### src/rtl/raccoon_testregs_wd.sv
// Raccoon ring test/status slave: scratch bank, byte-enable writes, 64-bit cycle
// counter with atomic high-word shadow, and a progress watchdog that raises TEST_FAIL.
module raccoon_testregs_wd #(
    parameter logic [19:0] ADDR_MASK      = 20'hFFFC0,
    parameter logic [19:0] ADDR_BASE      = 20'hFFFC0,
    parameter int unsigned NUM_SCRATCH    = 8,
    parameter logic [31:0] WDOG_RESET     = 32'd0,
    parameter logic [31:0] WDOG_FAIL_CODE = 32'hDEAD0D06
) (
    input  logic        CLK,
    input  logic        RST,
    output logic [31:0] TEST_PROGRESS,
    output logic [31:0] TEST_FAIL,
    output logic [31:0] TEST_PASS,
    output logic        WDOG_EXPIRED,
    input  logic [63:0] RaccIn,
    output logic [63:0] RaccOut
);
    typedef enum logic [1:0] {WD_OFF, WD_RUN, WD_EXP} wd_state_e;

    logic [63:0]      din_q, din_d1_q, out_q, cyc_q;
    logic [31:0]      shadow_q, prog_q, fail_q, pass_q, wload_q, wcnt_q;
    logic             wexp_q;
    wd_state_e        state_q, state_d;
    logic [7:0][31:0] scr;

    logic [17:0] addr;
    logic [3:0]  be, sel;
    logic [31:0] wdata, bmask, rdata;
    logic        hit, wr, rd_lo, wr_prog, wr_fail, wr_pass, wr_wload, w1c;
    logic [31:0] prog_m, fail_m, pass_m, wload_m;
    logic        fire, force_fail, running;

    function automatic logic [31:0] merge(input logic [31:0] old, input logic [31:0] nw,
                                          input logic [31:0] m);
        return (old & ~m) | (nw & m);
    endfunction

    // Register access happens on the din_d1 stage; the response is registered into RaccOut
    assign addr     = din_d1_q[49:32];
    assign be       = din_d1_q[53:50];
    assign sel      = addr[3:0];
    assign wdata    = din_d1_q[31:0];
    assign bmask    = {{8{be[3]}}, {8{be[2]}}, {8{be[1]}}, {8{be[0]}}};
    assign hit      = (din_d1_q[63:62] == 2'b11) &&
                      (({addr, 2'b00} & ADDR_MASK) == (ADDR_BASE & ADDR_MASK));
    assign wr       = hit && (be != 4'd0);
    assign rd_lo    = hit && !wr && (sel == 4'd4);
    assign wr_prog  = wr && (sel == 4'd1);
    assign wr_fail  = wr && (sel == 4'd2);
    assign wr_pass  = wr && (sel == 4'd3);
    assign wr_wload = wr && (sel == 4'd6);
    assign w1c      = wr && (sel == 4'd7) && be[0] && wdata[0];

    assign prog_m  = merge(prog_q, wdata, bmask);
    assign fail_m  = merge(fail_q, wdata, bmask);
    assign pass_m  = merge(pass_q, wdata, bmask);
    assign wload_m = merge(wload_q, wdata, bmask);

    for (genvar n = 0; n < 8; n++) begin : g_scr
        if (n < NUM_SCRATCH) begin : g_impl
            logic [31:0] scr_q;
            always_ff @(posedge CLK or posedge RST) begin
                if (RST)
                    scr_q <= '0;
                else if (wr && sel[3] && (sel[2:0] == 3'(n)))
                    scr_q <= merge(scr_q, wdata, bmask);
            end
            assign scr[n] = scr_q;
        end else begin : g_none
            assign scr[n] = '0;
        end
    end

    always_comb begin
        rdata = '0;
        case (sel)
            4'd0:    rdata = {24'd0, din_d1_q[61:54]};
            4'd1:    rdata = prog_q;
            4'd2:    rdata = fail_q;
            4'd3:    rdata = pass_q;
            4'd4:    rdata = cyc_q[31:0];
            4'd5:    rdata = shadow_q;
            4'd6:    rdata = wload_q;
            4'd7:    rdata = {30'd0, running, wexp_q};
            default: rdata = scr[sel[2:0]];
        endcase
    end

    // Watchdog FSM
    always_ff @(posedge CLK or posedge RST) begin
        if (RST) state_q <= (WDOG_RESET != 32'd0) ? WD_RUN : WD_OFF;
        else     state_q <= state_d;
    end

    always_comb begin
        state_d = state_q;
        case (state_q)
            WD_RUN:  if (fire) state_d = WD_EXP;
            default: state_d = state_q;
        endcase
        if (wr_wload) state_d = (wload_m != 32'd0) ? WD_RUN : WD_OFF;
    end

    // A kick or reload in the same cycle as count==1 pre-empts expiry
    always_comb begin
        running    = (state_q == WD_RUN);
        fire       = running && (wcnt_q == 32'd1) && !wr_prog && !wr_wload;
        force_fail = fire || (state_q == WD_EXP);
    end

    always_ff @(posedge CLK or posedge RST) begin
        if (RST)
            wcnt_q <= WDOG_RESET;
        else if (wr_wload)
            wcnt_q <= wload_m;
        else if (running) begin
            if (wr_prog)   wcnt_q <= wload_q;
            else if (fire) wcnt_q <= '0;
            else           wcnt_q <= wcnt_q - 32'd1;
        end
    end

    always_ff @(posedge CLK or posedge RST) begin
        if (RST) begin
            din_q    <= '0;
            din_d1_q <= '0;
            out_q    <= '0;
            cyc_q    <= '0;
            shadow_q <= '0;
            prog_q   <= '0;
            fail_q   <= '0;
            pass_q   <= '0;
            wload_q  <= WDOG_RESET;
            wexp_q   <= 1'b0;
        end else begin
            din_q    <= RaccIn;
            din_d1_q <= din_q;
            out_q    <= hit ? {2'b10, din_d1_q[61:32], rdata} : din_d1_q;
            cyc_q    <= cyc_q + 64'd1;
            if (rd_lo)    shadow_q <= cyc_q[63:32];
            if (wr_prog)  prog_q   <= prog_m;
            if (wr_pass)  pass_q   <= pass_m;
            if (wr_wload) wload_q  <= wload_m;
            // Bus write to FAIL beats the watchdog code
            if (wr_fail)
                fail_q <= fail_m;
            else if (force_fail && (fail_q == 32'd0))
                fail_q <= WDOG_FAIL_CODE;
            if (fire)     wexp_q <= 1'b1;
            else if (w1c) wexp_q <= 1'b0;
        end
    end

    assign RaccOut       = out_q;
    assign TEST_PROGRESS = prog_q;
    assign TEST_FAIL     = fail_q;
    assign TEST_PASS     = pass_q;
    assign WDOG_EXPIRED  = wexp_q;
endmodule

### config.mk
export PLATFORM = ihp-sg13g2
export DESIGN_NAME = raccoon_testregs_wd
export DESIGN_NICKNAME = d
export VERILOG_FILES = /design/src/rtl/raccoon_testregs_wd.sv
export SDC_FILE = /design/constraint.sdc
export NUM_CORES = 1
export LEC_CHECK = 0
export ABC_AREA = 1
export BUFFER_PORTS_ARGS = -buffer_cell sg13g2_buf_2
export CORE_MARGIN = 24
export CORE_UTILIZATION = 60
export CTS_BUF_LIST = sg13g2_buf_4 sg13g2_buf_8
export CTS_CLUSTER_DIAMETER = 50
export DETAILED_ROUTE_END_ITERATION = 10
export PLACE_DENSITY = 0.84
export SKIP_LAST_GASP = 1
export SYNTH_ARGS = -nofsm -noshare
export SYNTH_HDL_FRONTEND = slang
export SYNTH_SLANG_ARGS = --single-unit
### constraint.sdc
create_clock -name CLK -period 26 [get_ports CLK]
set_input_delay 5.2 -clock CLK [delete_from_list [all_inputs] [get_ports CLK]]
set_output_delay 5.2 -clock CLK [all_outputs]
set_load 0.01 [all_outputs]
### ihp-sg13g2_excerpts/config.mk
# Some lines of ihp-sg13g2/config.mk
# The design's config.mk overrides what is set with ?=.
export DONT_USE_CELLS += \
sg13g2_lgcp_1 \
sg13g2_sighold \
sg13g2_slgcp_1 \
sg13g2_dfrbp_2
export MIN_ROUTING_LAYER    ?= Metal2
export MAX_ROUTING_LAYER    ?= Metal5
### ihp-sg13g2_excerpts/tech.lef
# Some lines of ihp-sg13g2/lef/sg13g2_tech.lef
LAYER Metal2
  TYPE ROUTING ;
  DIRECTION VERTICAL ;
  PITCH 0.48 ;
  WIDTH 0.20 ;
END Metal2
LAYER Metal3
  TYPE ROUTING ;
  DIRECTION HORIZONTAL ;
  PITCH 0.42 ;
  WIDTH 0.20 ;
END Metal3
LAYER Metal4
  TYPE ROUTING ;
  DIRECTION VERTICAL ;
  PITCH 0.48 ;
  WIDTH 0.20 ;
END Metal4
LAYER Metal5
  TYPE ROUTING ;
  DIRECTION HORIZONTAL ;
  PITCH 0.42 ;
  WIDTH 0.20 ;
END Metal5
# Some lines of ihp-sg13g2/lef/sg13g2_stdcell.lef
SITE CoreSite
  CLASS CORE ;
  SIZE 0.48 BY 3.78 ;
END CoreSite
### ihp-sg13g2_excerpts/setRC.tcl
# Some lines of ihp-sg13g2/setRC.tcl
# kohm/um and pF/um, for estimates until the routed wires are extracted.
set_layer_rc -layer Metal2 -resistance 2.53519E-03 -capacitance 1.69121E-04
set_layer_rc -layer Metal3 -resistance 1.54329E-03 -capacitance 1.82832E-04
set_layer_rc -layer Metal4 -resistance 6.31424E-04 -capacitance 1.66454E-04
set_layer_rc -layer Metal5 -resistance 6.84051E-04 -capacitance 8.57431E-05
set_wire_rc -signal -resistance 2.07259E-03 -capacitance 1.73072E-04
set_wire_rc -clock -resistance 2.48603E-03 -capacitance 1.44812E-04
### ihp-sg13g2_excerpts/cells.lib
/* Excerpt of the cell library that the flow read, with its values unchanged. It holds, for a
   selection of cell families, the type with the most instances after synthesis of run 1. Some cells
   of the worst setup path after synthesis of run 1 are included. Some of that path's arcs have
   their delay table, in full. The other tables are samples, cut to their first index points. Other
   cells, attributes and tables are omitted. */
/* ihp-sg13g2/lib/sg13g2_stdcell_typ_1p20V_25C.lib */
library (sg13g2_stdcell_typ_1p20V_25C) {
  delay_model : table_lookup;
  capacitive_load_unit (1,pf);
  leakage_power_unit : "1pW";
  time_unit : "1ns";
  voltage_unit : "1V";
  nom_temperature : 25;
  nom_voltage : 1.2;
  operating_conditions (sg13g2_stdcell_typ_1p20V_25C) {
    process : 1;
    temperature : 25;
    voltage : 1.2;
  }
  power_lut_template (POWER_7x7ds1) {
    variable_1 : input_transition_time;
    variable_2 : total_output_net_capacitance;
  }
  lu_table_template (TIMING_DELAY_7x7ds1) {
    variable_1 : input_net_transition;
    variable_2 : total_output_net_capacitance;
  }
  power_lut_template (passive_POWER_7x1ds1) {
    variable_1 : input_transition_time;
  }
  cell (sg13g2_dfrbpq_1) {
    area : 48.9888;
    cell_leakage_power : 510.516;
    pin (Q) {
      direction : "output";
      function : "IQ";
      timing () {
        related_pin : "CLK";
        timing_sense : non_unate;
        timing_type : rising_edge;
        cell_rise (TIMING_DELAY_7x7ds1) {
          index_1 ("0.0186, 0.0966, 0.174, 0.3294, 0.6408, 1.263, 2.5074");
          index_2 ("0.001, 0.0234, 0.039, 0.0648, 0.108, 0.18, 0.3");
          values ( \
            "0.156312, 0.221556, 0.264872, 0.336742, 0.456284, 0.655461, 0.98727", \
            "0.193883, 0.259702, 0.303134, 0.374646, 0.494267, 0.693571, 1.02603", \
            "0.219552, 0.28525, 0.328671, 0.400172, 0.519756, 0.718981, 1.05283", \
            "0.258003, 0.323679, 0.367198, 0.438686, 0.558207, 0.75734, 1.0894", \
            "0.313349, 0.378983, 0.422406, 0.494019, 0.613563, 0.812697, 1.14462", \
            "0.389671, 0.455303, 0.498808, 0.570266, 0.689911, 0.889149, 1.22102", \
            "0.492522, 0.55849, 0.601935, 0.673454, 0.793027, 0.992345, 1.32417" \
          );
        }
      }
    }
    pin (CLK) {
      direction : "input";
      capacitance : 0.00276968;
      internal_power () {
        rise_power (passive_POWER_7x1ds1) {
          index_1 ("0.0186, 0.0966, 0.174");
          values ( \
            "0.0110468, 0.0106605, 0.0106869" \
          );
        }
      }
    }
    pin (D) {
      direction : "input";
      capacitance : 0.00141962;
    }
    pin (RESET_B) {
      direction : "input";
      capacitance : 0.00508666;
    }
    ff (IQ,IQN) {
      clear : "RESET_B'";
      clocked_on : "CLK";
      next_state : "D";
    }
  }
  cell (sg13g2_nand2_1) {
    area : 7.2576;
    cell_leakage_power : 81.2456;
    pin (Y) {
      direction : "output";
      function : "!(A*B)";
      internal_power () {
        related_pin : "B";
        rise_power (POWER_7x7ds1) {
          index_1 ("0.0186, 0.0966, 0.174");
          index_2 ("0.001, 0.0234, 0.039");
          values ( \
            "0.00191815, 0.00206323, 0.00203896", \
            "0.00176814, 0.00192937, 0.00193448", \
            "0.00188254, 0.00186873, 0.00190522" \
          );
        }
      }
    }
    pin (A) {
      direction : "input";
      capacitance : 0.00288593;
    }
    pin (B) {
      direction : "input";
      capacitance : 0.00297812;
    }
  }
  cell (sg13g2_o21ai_1) {
    area : 9.072;
    cell_leakage_power : 126.64;
    pin (Y) {
      direction : "output";
      function : "!((A1+A2)*B1)";
    }
    pin (A1) {
      direction : "input";
      capacitance : 0.00337155;
    }
    pin (A2) {
      direction : "input";
      capacitance : 0.0033406;
    }
    pin (B1) {
      direction : "input";
      capacitance : 0.00320963;
    }
  }
}
======== Use of the excerpt's cells after synthesis of run 1 ========
cells by type
  cell              count  total area (um^2)
  nand2_1           712    5167.4
  dfrbpq_1          707    34635.1
  o21ai_1           557    5053.1
  other types (31)  1194   10625.1
  all cells         3170   55480.7

======== Cell delays on the worst setup path before layout of run 1 ========
No wires, ideal clock.
start of the path
  path type ............................... reg2out
  launch clock arrival .................... 0.0000 ns
arc by arc
  cell      timing arc  transitions   slew at the input (ns)  load (pF)  cell delay (ns)
  dfrbpq_1  CLK -> Q    rise -> rise  0.0000                  0.0222     0.2091
at the end point
  data arrival time ....................... 0.2091 ns
  required time ........................... 20.8000 ns
  slack ................................... 20.5909 ns

==> results by group, run 1 <==
Clocking
  • Clk buf depth: 3
  • CTS Buf Count: 114
  • Post-CTS resize count: 0
  • CTS Sinks: between 700 and 800
  • Cts hold-fix bufs: 0
  • Worst skew pair latency: 0.40 ns
  • Register clock-pin slew on the reported worst setup and hold paths: around 0.030 ns
  • Root Buffer: buf_8
  • Number of H-tree levels: 4
  • CTS tree: done
  • Setup Fix Bufs, Post-CTS: 0

Cells and area
  • Layout area overhead: 10.88%
  • # diodes: 0
  • Nets: 3,689
  • Share of layout cells above drive strength 1: 0.1067

Die
  • FP Rows: 79
  • Core Footprint: approximately 0.091 mm²
  • Tapcell count: 0
  • Die ar.: around 0.12 mm²
  • Initial Utilization: 0.6115
  • # IOs: 227
  • Die Ht: roughly 350 µm
  • Die width: roughly 350 µm

Synthesis
  • Cell taking the most area after synthesis: dfrbpq_1
  • Mapped Cells: 3,170
  • Syn Nets: around 3,200
  • Synth Cell Area: around 0.055 mm²
  • Number of distinct library cells after synthesis: 34
  • Yosys top cell area share: 0.6243
  • Sequential fraction of the synthesis area: 0.6243
  • Synthesis Warnings: 1
  • Mapped Avg Cell Area: about 18 µm²
  • Synth area leaders: dfrbpq_1 (62%), nand2_1 (9.3%), o21ai_1 (9.1%)
  • Number of synthesized register bits: ~710

Placement
  • Post-DP HPWL: about 100 mm
  • Port buffer count: between 200 and 250
  • Routability congestion estimate: 0.6034
  • Dpl ws: between 15 and 20 ns

Setup path
  • Critical Path Source Type: input pin
  • Worst path required time: 26.23 ns
  • Max stage delay on crit path: 0.25 ns
  • Delay-heaviest family, CP: buffers and inverters
  • Arr. time, crit path: 7.35 ns
  • Buffer and inverter count on the worst path: 11
  • Worst-path fanout max: 8
  • Most frequent CP cell: buf_1
  • Crit path kind: input pin to asynchronous set/reset pin
  • Critical path cell sequence: buf_2, inv_1, buf_1, buf_1, buf_1, buf_1, buf_1, buf_1, buf_1, buf_1, buf_1
  • Worst setup EP type: asynchronous set/reset pin
  • CP max stage cell: buf_1

Power
  • Pleak: between 2000 and 2500 nW
  • VDD IR max: ~0.00090 V
  • PD cells: about 36 mW/mm²
  • Tot Pwr: ~2.2 mW

STA
  • Setup TNS: 0 ns
  • Fin Hold WS: about 0.18 ns
  • RSZ-0062 raised after global routing: false
  • PnR worst setup slack: between 15 and 20 ns
  • Slew Limit Headroom: 0.6689
  • Setup Skew: about 0.017 ns
  • Max-fanout violation count: 1
  • Max-slew violations: 0
  • Hold Fails Final Rpt: 0
  • Final worst path period need: 7.127 ns
  • Worst-Margin Slew: 0.8301 ns
  • # setup viols final: 0
  • Maximum clock rate: approximately 140 MHz
  • Period utilization: 0.2741

Status
  • Run status: complete, but fails checks
  • Failing checks: fanout limit

Detailed routing
  • Pre-antenna DRT Iters: 5
  • Via-to-Cell Ratio: around 7.2
  • Wirelength per Cell: 36.31 µm
  • Final antenna-violating net count: 0
  • Routed wire length: 133.0 mm
  • Iteration-0 DRC Markers: 2,478
  • Via count: between 20,000 and 30,000
  • DRC Markers: 0

GRT
  • Gr usage total: 0.1369
  • Remaining global-route overflow: 0
  • First-pass GRT wire length: 195.6 mm
  • Initial antenna violation count: 0
  • Number of global-route vias before repair: between 20,000 and 30,000
  • Pin count of the biggest net entering global routing: 17

Min path
  • Worst hold path type: register to register

Job
  • Max Cap Viol: 0
[cells in the mapped netlist]
cell        n
xnor2_1    49
buf_4      11
buf_1     236
nand2_2     2
a221oi_1   23
a22oi_1   144
and4_1      2
or2_1       3
nor2_2      2
a21o_1     13
inv_2       6
a21oi_1    94
nand2_1   712
nand3_1    71
nor2b_1    36
and2_1      7
o21ai_1   557
or4_1       1
xor2_1      6
nor3_1     35
and3_1      2
or3_1       1
nor2_1     71
buf_8       3
inv_4       1
nand3b_1    3
nand2b_1    8
nor3_2      8
buf_2      12
inv_1     227
nand4_1    80
dfrbpq_1  707
nor4_1     32
mux2_1      5
[metrics by stage]
step	cells	area, µm²	util
final	3664	61520	0.6781
after detailed placement	3507	58190	0.6414
after global placement	3507	58190	0.6414
after CTS	3664	61520	0.6781
after global routing	3664	61520	0.6781
after floorplan	3170	55490	-
[path summary, 6_finish.rpt]
| check | slack [ns] | cells after the start | startpoint | end |
|---|---|---|---|---|
| max in group CLK | 19.99 | 1 | TEST_FAIL[28] | TEST_FAIL[28] |
| setup reg to reg | 22.43 | 17 | din_d1_q[33] | TEST_FAIL[11] |
| setup / recovery | 18.87 | 11 | RST | RaccOut[26] |
| hold reg to reg | 0.18 | 0 | din_q[43] | din_d1_q[43] |
| min in group asynchronous | 5.24 | 3 | RST | din_q[17] |
| hold / removal | 0.18 | 0 | din_q[43] | din_d1_q[43] |
[sequential cells by signal (all words and copies together) (netlist names), 64 cells and up]
signal and cells:
din_d1_q 64, RaccOut 64, g_scr.g_impl.scr_q 256, cyc_q 64, din_q 64
[cell type report]
class,count,area [µm²]
sequential,707,34640
inverter,234,1290
clock inverter,24,194.1
clock buffer,133,3137
multi-input combinational,1967,17510
fill,3984,29210
timing repair buffer,599,4757
[where the power goes]
group | switching (mW) | total (mW) | internal [mW]
Sequential | 0.00560 | 1.48 | 1.47
Clock | 0.284 | 0.666 | 0.380
Combinational | 0.0450 | 0.0598 | 0.0145
[routing by layer]
layer	wire, µm	GRT usage	up-vias
Metal5	864	0.001713	-
Metal2	58080	0.3081	12410
Metal3	63620	0.2360	1613
Metal4	10480	0.008827	82
Metal1	-	-	12180
[cell families after synthesis]
| logic type | after synthesis | synth area share |
|---|---|---|
| AO/OA/AOI/OAI | 831 | 0.1436 |
| XOR/XNOR | 55 | 0.01439 |
| buffers and inverters | 496 | 0.06024 |
| flip-flops | 707 | 0.6243 |
| multiplexers | 5 | 0.001635 |
| AND/OR/NAND/NOR | 1076 | 0.1559 |
[cells in the final DEF, fill, tap and decap left out, types with 80 or more instances in the layout]
master / count
a21oi_1: 94
inv_1: 238
nand2_1: 712
buf_1: 373
o21ai_1: 557
a22oi_1: 144
nand4_1: 80
buf_8: 133
dfrbpq_1: 707
buf_2: 226
[worst register-to-register path, stage by stage, from the launching register on]
cell	delay [ns]
dfrbpq_1	0.27
inv_1	0.06
nor2_1	0.08
inv_1	0.08
nor3_1	0.56
inv_1	0.41
nor2_1	0.41
nor2_1	0.13
nand4_1	0.17
o21ai_1	0.11
nand4_1	0.06
nand2_1	0.18
inv_1	0.21
buf_1	0.20
buf_1	0.17
buf_1	0.18
a21oi_1	0.06
a21o_1	0.12
Power figures use the tool's default switching activity.
==> run 2, diff against run 1 <==
- clock period: 26 -> 6.6 ns (I/O delays scaled with it)
==> results by group, run 2 (same netlist as run 1, synthesis figures left out) <==
Die
  • Initial Utilization: 0.6115
  • Tapcell count: 0
  • Core Footprint: 0.09073 mm²
  • # IOs: ~230
  • Die width: around 350 µm
  • Die Ht: 352.1 µm
  • FP Rows: 79
  • Die ar.: about 0.12 mm²

Clocking
  • Root Buffer: buf_8
  • Clk buf depth: 3
  • Setup Fix Bufs, Post-CTS: 0
  • Cts hold-fix bufs: 0
  • CTS tree: done
  • Worst skew pair latency: 0.40 ns
  • Number of H-tree levels: 4
  • Post-CTS resize count: 0
  • CTS Buf Count: 116
  • Register clock-pin slew on the reported worst setup and hold paths: roughly 0.030 ns
  • CTS Sinks: 707

Power
  • Pleak: ~2200 nW
  • PD cells: 141.2 mW/mm²
  • VDD IR max: 0.002937 V

Setup path
  • Critical path cell sequence: nand2_2, nor3_2, nand4_1, nor3_2, nand4_1, nor3_2, nand4_1, nor3_2, nand4_1, nor3_2, nand2_1, xnor2_1
  • Critical Path Source Type: register
  • R2R Setup Slk: about 3.5 ns
  • Worst setup EP type: register
  • Crit path kind: register to register
  • Worst-path fanout max: 5
  • Arr. time, crit path: roughly 3.4 ns
  • Delay-heaviest family, CP: simple AND/OR/NAND/NOR gates
  • Buffer and inverter count on the worst path: 0
  • Setup crit end: cyc_q[52]
  • Worst path required time: 6.86 ns
  • Max stage delay on crit path: 0.41 ns
  • CP Depth: 12
  • Worst setup startpoint: cyc_q[0]
  • Reg2Reg Depth: 12
  • Worst R2R Start: cyc_q[0]
  • Most frequent CP cell: nor3_2
  • R2r endpoint: cyc_q[52]
  • CP max stage cell: nand4_1

GRT
  • Initial antenna violation count: 0
  • Number of global-route vias before repair: 25,330
  • First-pass GRT wire length: just under 200 mm
  • Remaining global-route overflow: 0
  • Gr usage total: 0.1368
  • Pin count of the biggest net entering global routing: 17

STA
  • Period utilization: 0.4720
  • RSZ-0062 raised after global routing: false
  • Setup TNS: 0 ns
  • Final worst path period need: between 3 and 4 ns
  • Maximum clock rate: 321.0 MHz
  • Setup Skew: 0.01971 ns
  • Max-fanout violation count: 1
  • # setup viols final: 0
  • Worst-Margin Slew: about 0.8 ns
  • Max-slew violations: 0
  • PnR worst setup slack: ~3.5 ns
  • Slew Limit Headroom: 0.6820
  • Hold Fails Final Rpt: 0

Job
  • Max Cap Viol: 0

Cells and area
  • Multi-input gate area: ~0.018 mm²
  • Commonest non-fill, non-tap cell in the layout: nand2_1
  • Max FFs per register: ~260
  • # diodes: 0
  • Nets: approximately 3,700
  • Share of layout cells above drive strength 1: 0.1079
  • Layout area overhead: 11.02%
  • Largest Register: g_scr.g_impl.scr_q
  • Fillers: around 4,000
  • FF+latch area: 0.03464 mm²
  • Commonest non-fill, non-tap cells in the layout: nand2_1 (712), dfrbpq_1 (707), o21ai_1 (557)

Detailed routing
  • Iteration-0 DRC Markers: about 2,600
  • Via-to-Cell Ratio: approximately 7.2
  • Wirelength per Cell: 36.22 µm
  • Final antenna-violating net count: 0
  • Via count: around 27,000
  • Routed wire length: around 130 mm
  • Pre-antenna DRT Iters: 5
  • DRC Markers: 0

Placement
  • Dpl ws: 3.423 ns
  • Post-DP HPWL: about 100 mm
  • Routability congestion estimate: slightly below 0.6
  • Port buffer count: 226

Min path
  • Hold path cells: 0
  • Worst hold path type: register to register

Status
  • Failing checks: fanout limit
  • Run status: complete, but fails checks
-- run 2: changes by cell type in the layout (fill, tap and decap cells not counted) --
cell,change
inv_1,-4
inv_4,+4
buf_1,+5
inv_8,+1
-- run 2: worst reg2reg max path, stage delays in order, from the launching register on --
cell and delay, ns:
dfrbpq_1 0.23, nand2_2 0.10, nor3_2 0.16, nand4_1 0.41
nor3_2 0.27, nand4_1 0.34, nor3_2 0.18, nand4_1 0.25
nor3_2 0.26, nand4_1 0.27, nor3_2 0.22, nand2_1 0.15
xnor2_1 0.14
-- run 2: metal layers --
layer | GRT usage | up-vias | wire length (µm)
Metal5 | 0.003288 | - | 1605
Metal4 | 0.01351 | 106 | 12430
Metal3 | 0.2268 | 1776 | 61370
Metal2 | 0.3124 | 12490 | 57540
Metal1 | - | 12210 | -
-- run 2: power by group --
group	internal [mW]	switching, mW
Sequential	5.81	0.0208
Clock	1.50	1.13
Combinational	0.0576	0.180
-- run 2: through the flow --
stage                     total power, mW  std cells  hold WS (ns)  instance area [µm²]    util
after global routing                8.856       3670        0.1897                61600  0.6789
after CTS                           8.674       3670        0.1859                61600  0.6789
after floorplan                     6.041       3170        0.1836                55490       -
after detailed placement            6.113       3512        0.1842                58230  0.6418
after global placement              6.105       3512        0.1838                58230  0.6418
final                               8.697       3670        0.1842                61600  0.6789
-- run 2: area by class of cell --
type	count	share of cell area
multi-input cells	1967	0.2842
clock buffers	133	0.05093
flip-flops and latches	707	0.5623
clock inverters	25	0.003711
inverters	234	0.02103
repair buffers	604	0.07782
-- run 2: worst min-delay path by stage --
stage / startpoint / to / slack [ns]
global route: din_q[61] / din_d1_q[61] / 0.19
finish: din_q[61] / din_d1_q[61] / 0.18
global placement: din_q[62] / din_d1_q[62] / 0.18
detailed placement: din_q[18] / din_d1_q[18] / 0.18
CTS: din_q[36] / din_d1_q[36] / 0.19
floorplan: din_q[0] / din_d1_q[0] / 0.18
==> run 3, diff against run 2 <==
- clock period: 6.6 -> 2.88 ns (I/O delays scaled with it)
==> results by group, run 3 (same netlist as run 1, synthesis figures left out) <==
STA
  • Setup Skew: about 0.015 ns
  • Period utilization: 0.9041
  • Max-fanout violation count: 1
  • Max-slew violations: 0
  • Final worst path period need: 2.604 ns
  • RSZ-0062 raised after global routing: false
  • Maximum clock rate: approximately 380 MHz
  • Worst-Margin Slew: between 0.5 and 0.6 ns
  • # setup viols final: 0
  • PnR worst setup slack: ~0.28 ns
  • Slew Limit Headroom: 0.7839
  • Hold Fails Final Rpt: 0
  • Setup TNS: 0 ns

Clocking
  • CTS Sinks: ~710
  • Cts hold-fix bufs: 0
  • Number of H-tree levels: 4
  • CTS Buf Count: 118
  • Register clock-pin slew on the reported worst setup and hold paths: around 0.03 ns
  • Post-CTS resize count: 0
  • Worst skew pair latency: 0.40 ns
  • CTS tree: done
  • Root Buffer: buf_8
  • Clk buf depth: 3
  • Setup Fix Bufs, Post-CTS: 0

Power
  • Tot Pwr: a little over 20 mW
  • VDD IR max: 0.009551 V
  • PD cells: 323.6 mW/mm²
  • Clock network fraction of total power: 0.309
  • Gate power share: 0.028
  • Switch share: 0.1539
  • Pleak: about 2200 nW
  • Sequential power share: 0.664
  • Sw Pwr: between 3 and 4 mW
  • Internal power: about 17 mW

GRT
  • Number of global-route vias before repair: ~25,000
  • Remaining global-route overflow: 0
  • First-pass GRT wire length: approximately 200 mm
  • Pin count of the biggest net entering global routing: 17
  • Metal3 Track Usage GR: 0.2292
  • Metal2 Use GR: 0.3164
  • Top Usage Layer GRT: Metal2
  • Grt Metal4 use: 0.009101
  • Gr usage total: 0.1374
  • Initial antenna violation count: 0

Cells and area
  • Fillers: between 3,000 and 4,000
  • FF+latch area: 0.03464 mm²
  • # diodes: 0
  • Commonest non-fill, non-tap cell in the layout: nand2_1
  • Multi-input gate area: between 0.015 and 0.02 mm²
  • Commonest non-fill, non-tap cells in the layout: nand2_1 (712), dfrbpq_1 (707), o21ai_1 (557)
  • Nets: 3,742
  • Max FFs per register: 256
  • Layout area overhead: 12.03%
  • Share of layout cells above drive strength 1: 0.1165
  • Largest Register: g_scr.g_impl.scr_q

Placement
  • Post-DP HPWL: approximately 110 mm
  • Dpl ws: 0.3515 ns
  • Routability congestion estimate: ~0.57
  • Port buffer count: approximately 230

Setup path
  • R2r endpoint: cyc_q[58]
  • Worst-path fanout max: 5
  • Worst path required time: 3.15 ns
  • Reg2Reg Depth: 15
  • R2R Setup Slk: roughly 0.28 ns
  • Worst R2R Start: cyc_q[0]
  • Worst setup startpoint: cyc_q[0]
  • Critical Path Source Type: register
  • Arr. time, crit path: 2.87 ns
  • Worst setup EP type: register
  • Crit path kind: register to register

Job
  • Max Cap Viol: 0

Die
  • FP Rows: 79
  • Tapcell count: 0
  • # IOs: about 230
  • Die ar.: about 0.12 mm²
  • Core Footprint: roughly 0.09 mm²
  • Die width: roughly 350 µm
  • Initial Utilization: 0.6115
  • Die Ht: between 300 and 400 µm

Detailed routing
  • Via-to-Cell Ratio: around 7.2
  • Wirelength per Cell: ~36 µm
  • Via count: between 20,000 and 30,000
  • Metal3 WL post-DR: 61.86 mm
  • Final antenna-violating net count: 0
  • DRC Markers: 0
  • Wire length on Metal2: between 50 and 60 mm
  • Metal4 routed WL: between 10 and 15 mm
  • Routed wire length: between 100 and 150 mm
  • Iteration-0 DRC Markers: 2,454
  • Pre-antenna DRT Iters: 5

Min path
  • Worst hold path type: register to register
  • Endpoint, Worst Hold: din_d1_q[59]
  • Hold path cells: 0
  • Hold path start: din_q[59]

Status
  • Failing checks: fanout limit
  • Run status: complete, but fails checks
==> run 3: changes by cell type in the layout (fill, tap and decap cells not counted), sizes merged <==
cell,before,now
buf,737,786
inv,259,265
==> run 3: worst max-delay path by stage <==
stage / to / slack, ns / cells after the start
finish: cyc_q[58] / 0.28 / 15
global route: cyc_q[45] / 0.05 / 16
CTS: cyc_q[60] / 0.35 / 13
detailed placement: cyc_q[45] / 0.35 / 16
global placement: cyc_q[60] / 0.46 / 13
floorplan: RaccOut[0] / 0.56 / 1
==> run 3: area by class of cell <==
class | count | area share
Clock inverter | 31 | 0.003999
Sequential cell | 707 | 0.5572
Inverter | 234 | 0.02096
Multi-Input combinational cell | 1967 | 0.2817
Timing Repair Buffer | 648 | 0.08380
Clock buffer | 138 | 0.05237
==> run 3: metal layers <==
layer / vias up / part of all wire
Metal2: 12480 / 0.44
Metal4: 111 / 0.089
Metal1: 12290 / -
Metal5: - / 0.013
Metal3: 1836 / 0.46
==> run 3: through the flow <==
stage                     instances  cell area, µm²  hold slack, ns  utilization
final                          3725           62160          0.1899       0.6851
after global routing           3725           62160          0.1701       0.6851
after CTS                      3725           62160          0.1864       0.6851
after detailed placement       3556           58660          0.1842       0.6465
after global placement         3556           58660          0.1839       0.6465
after floorplan                3170           55500          0.1836            -
==> run 3: power groups by stage <==
stage / Combinational, mW / Clock [mW] / Sequential [mW]
floorplan: 0.274 / 0 / 13.5
global placement: 0.525 / 0 / 13.5
detailed placement: 0.540 / 0 / 13.5
CTS: 0.544 / 6.16 / 13.4
global route: 0.597 / 6.51 / 13.4
finish: 0.556 / 6.21 / 13.4
==> run 3: critical path: stages (launching register included) <==
cell	delay [ns]
dfrbpq_1	0.23
nand2_2	0.10
nor3_2	0.18
nand4_1	0.16
buf_1	0.16
nor2_1	0.14
nand2_1	0.11
inv_1	0.07
nand4_1	0.14
nor4_1	0.16
nand3_1	0.19
nor3_1	0.19
nand4_1	0.15
nor3_1	0.22
nand3_1	0.16
xnor2_1	0.13
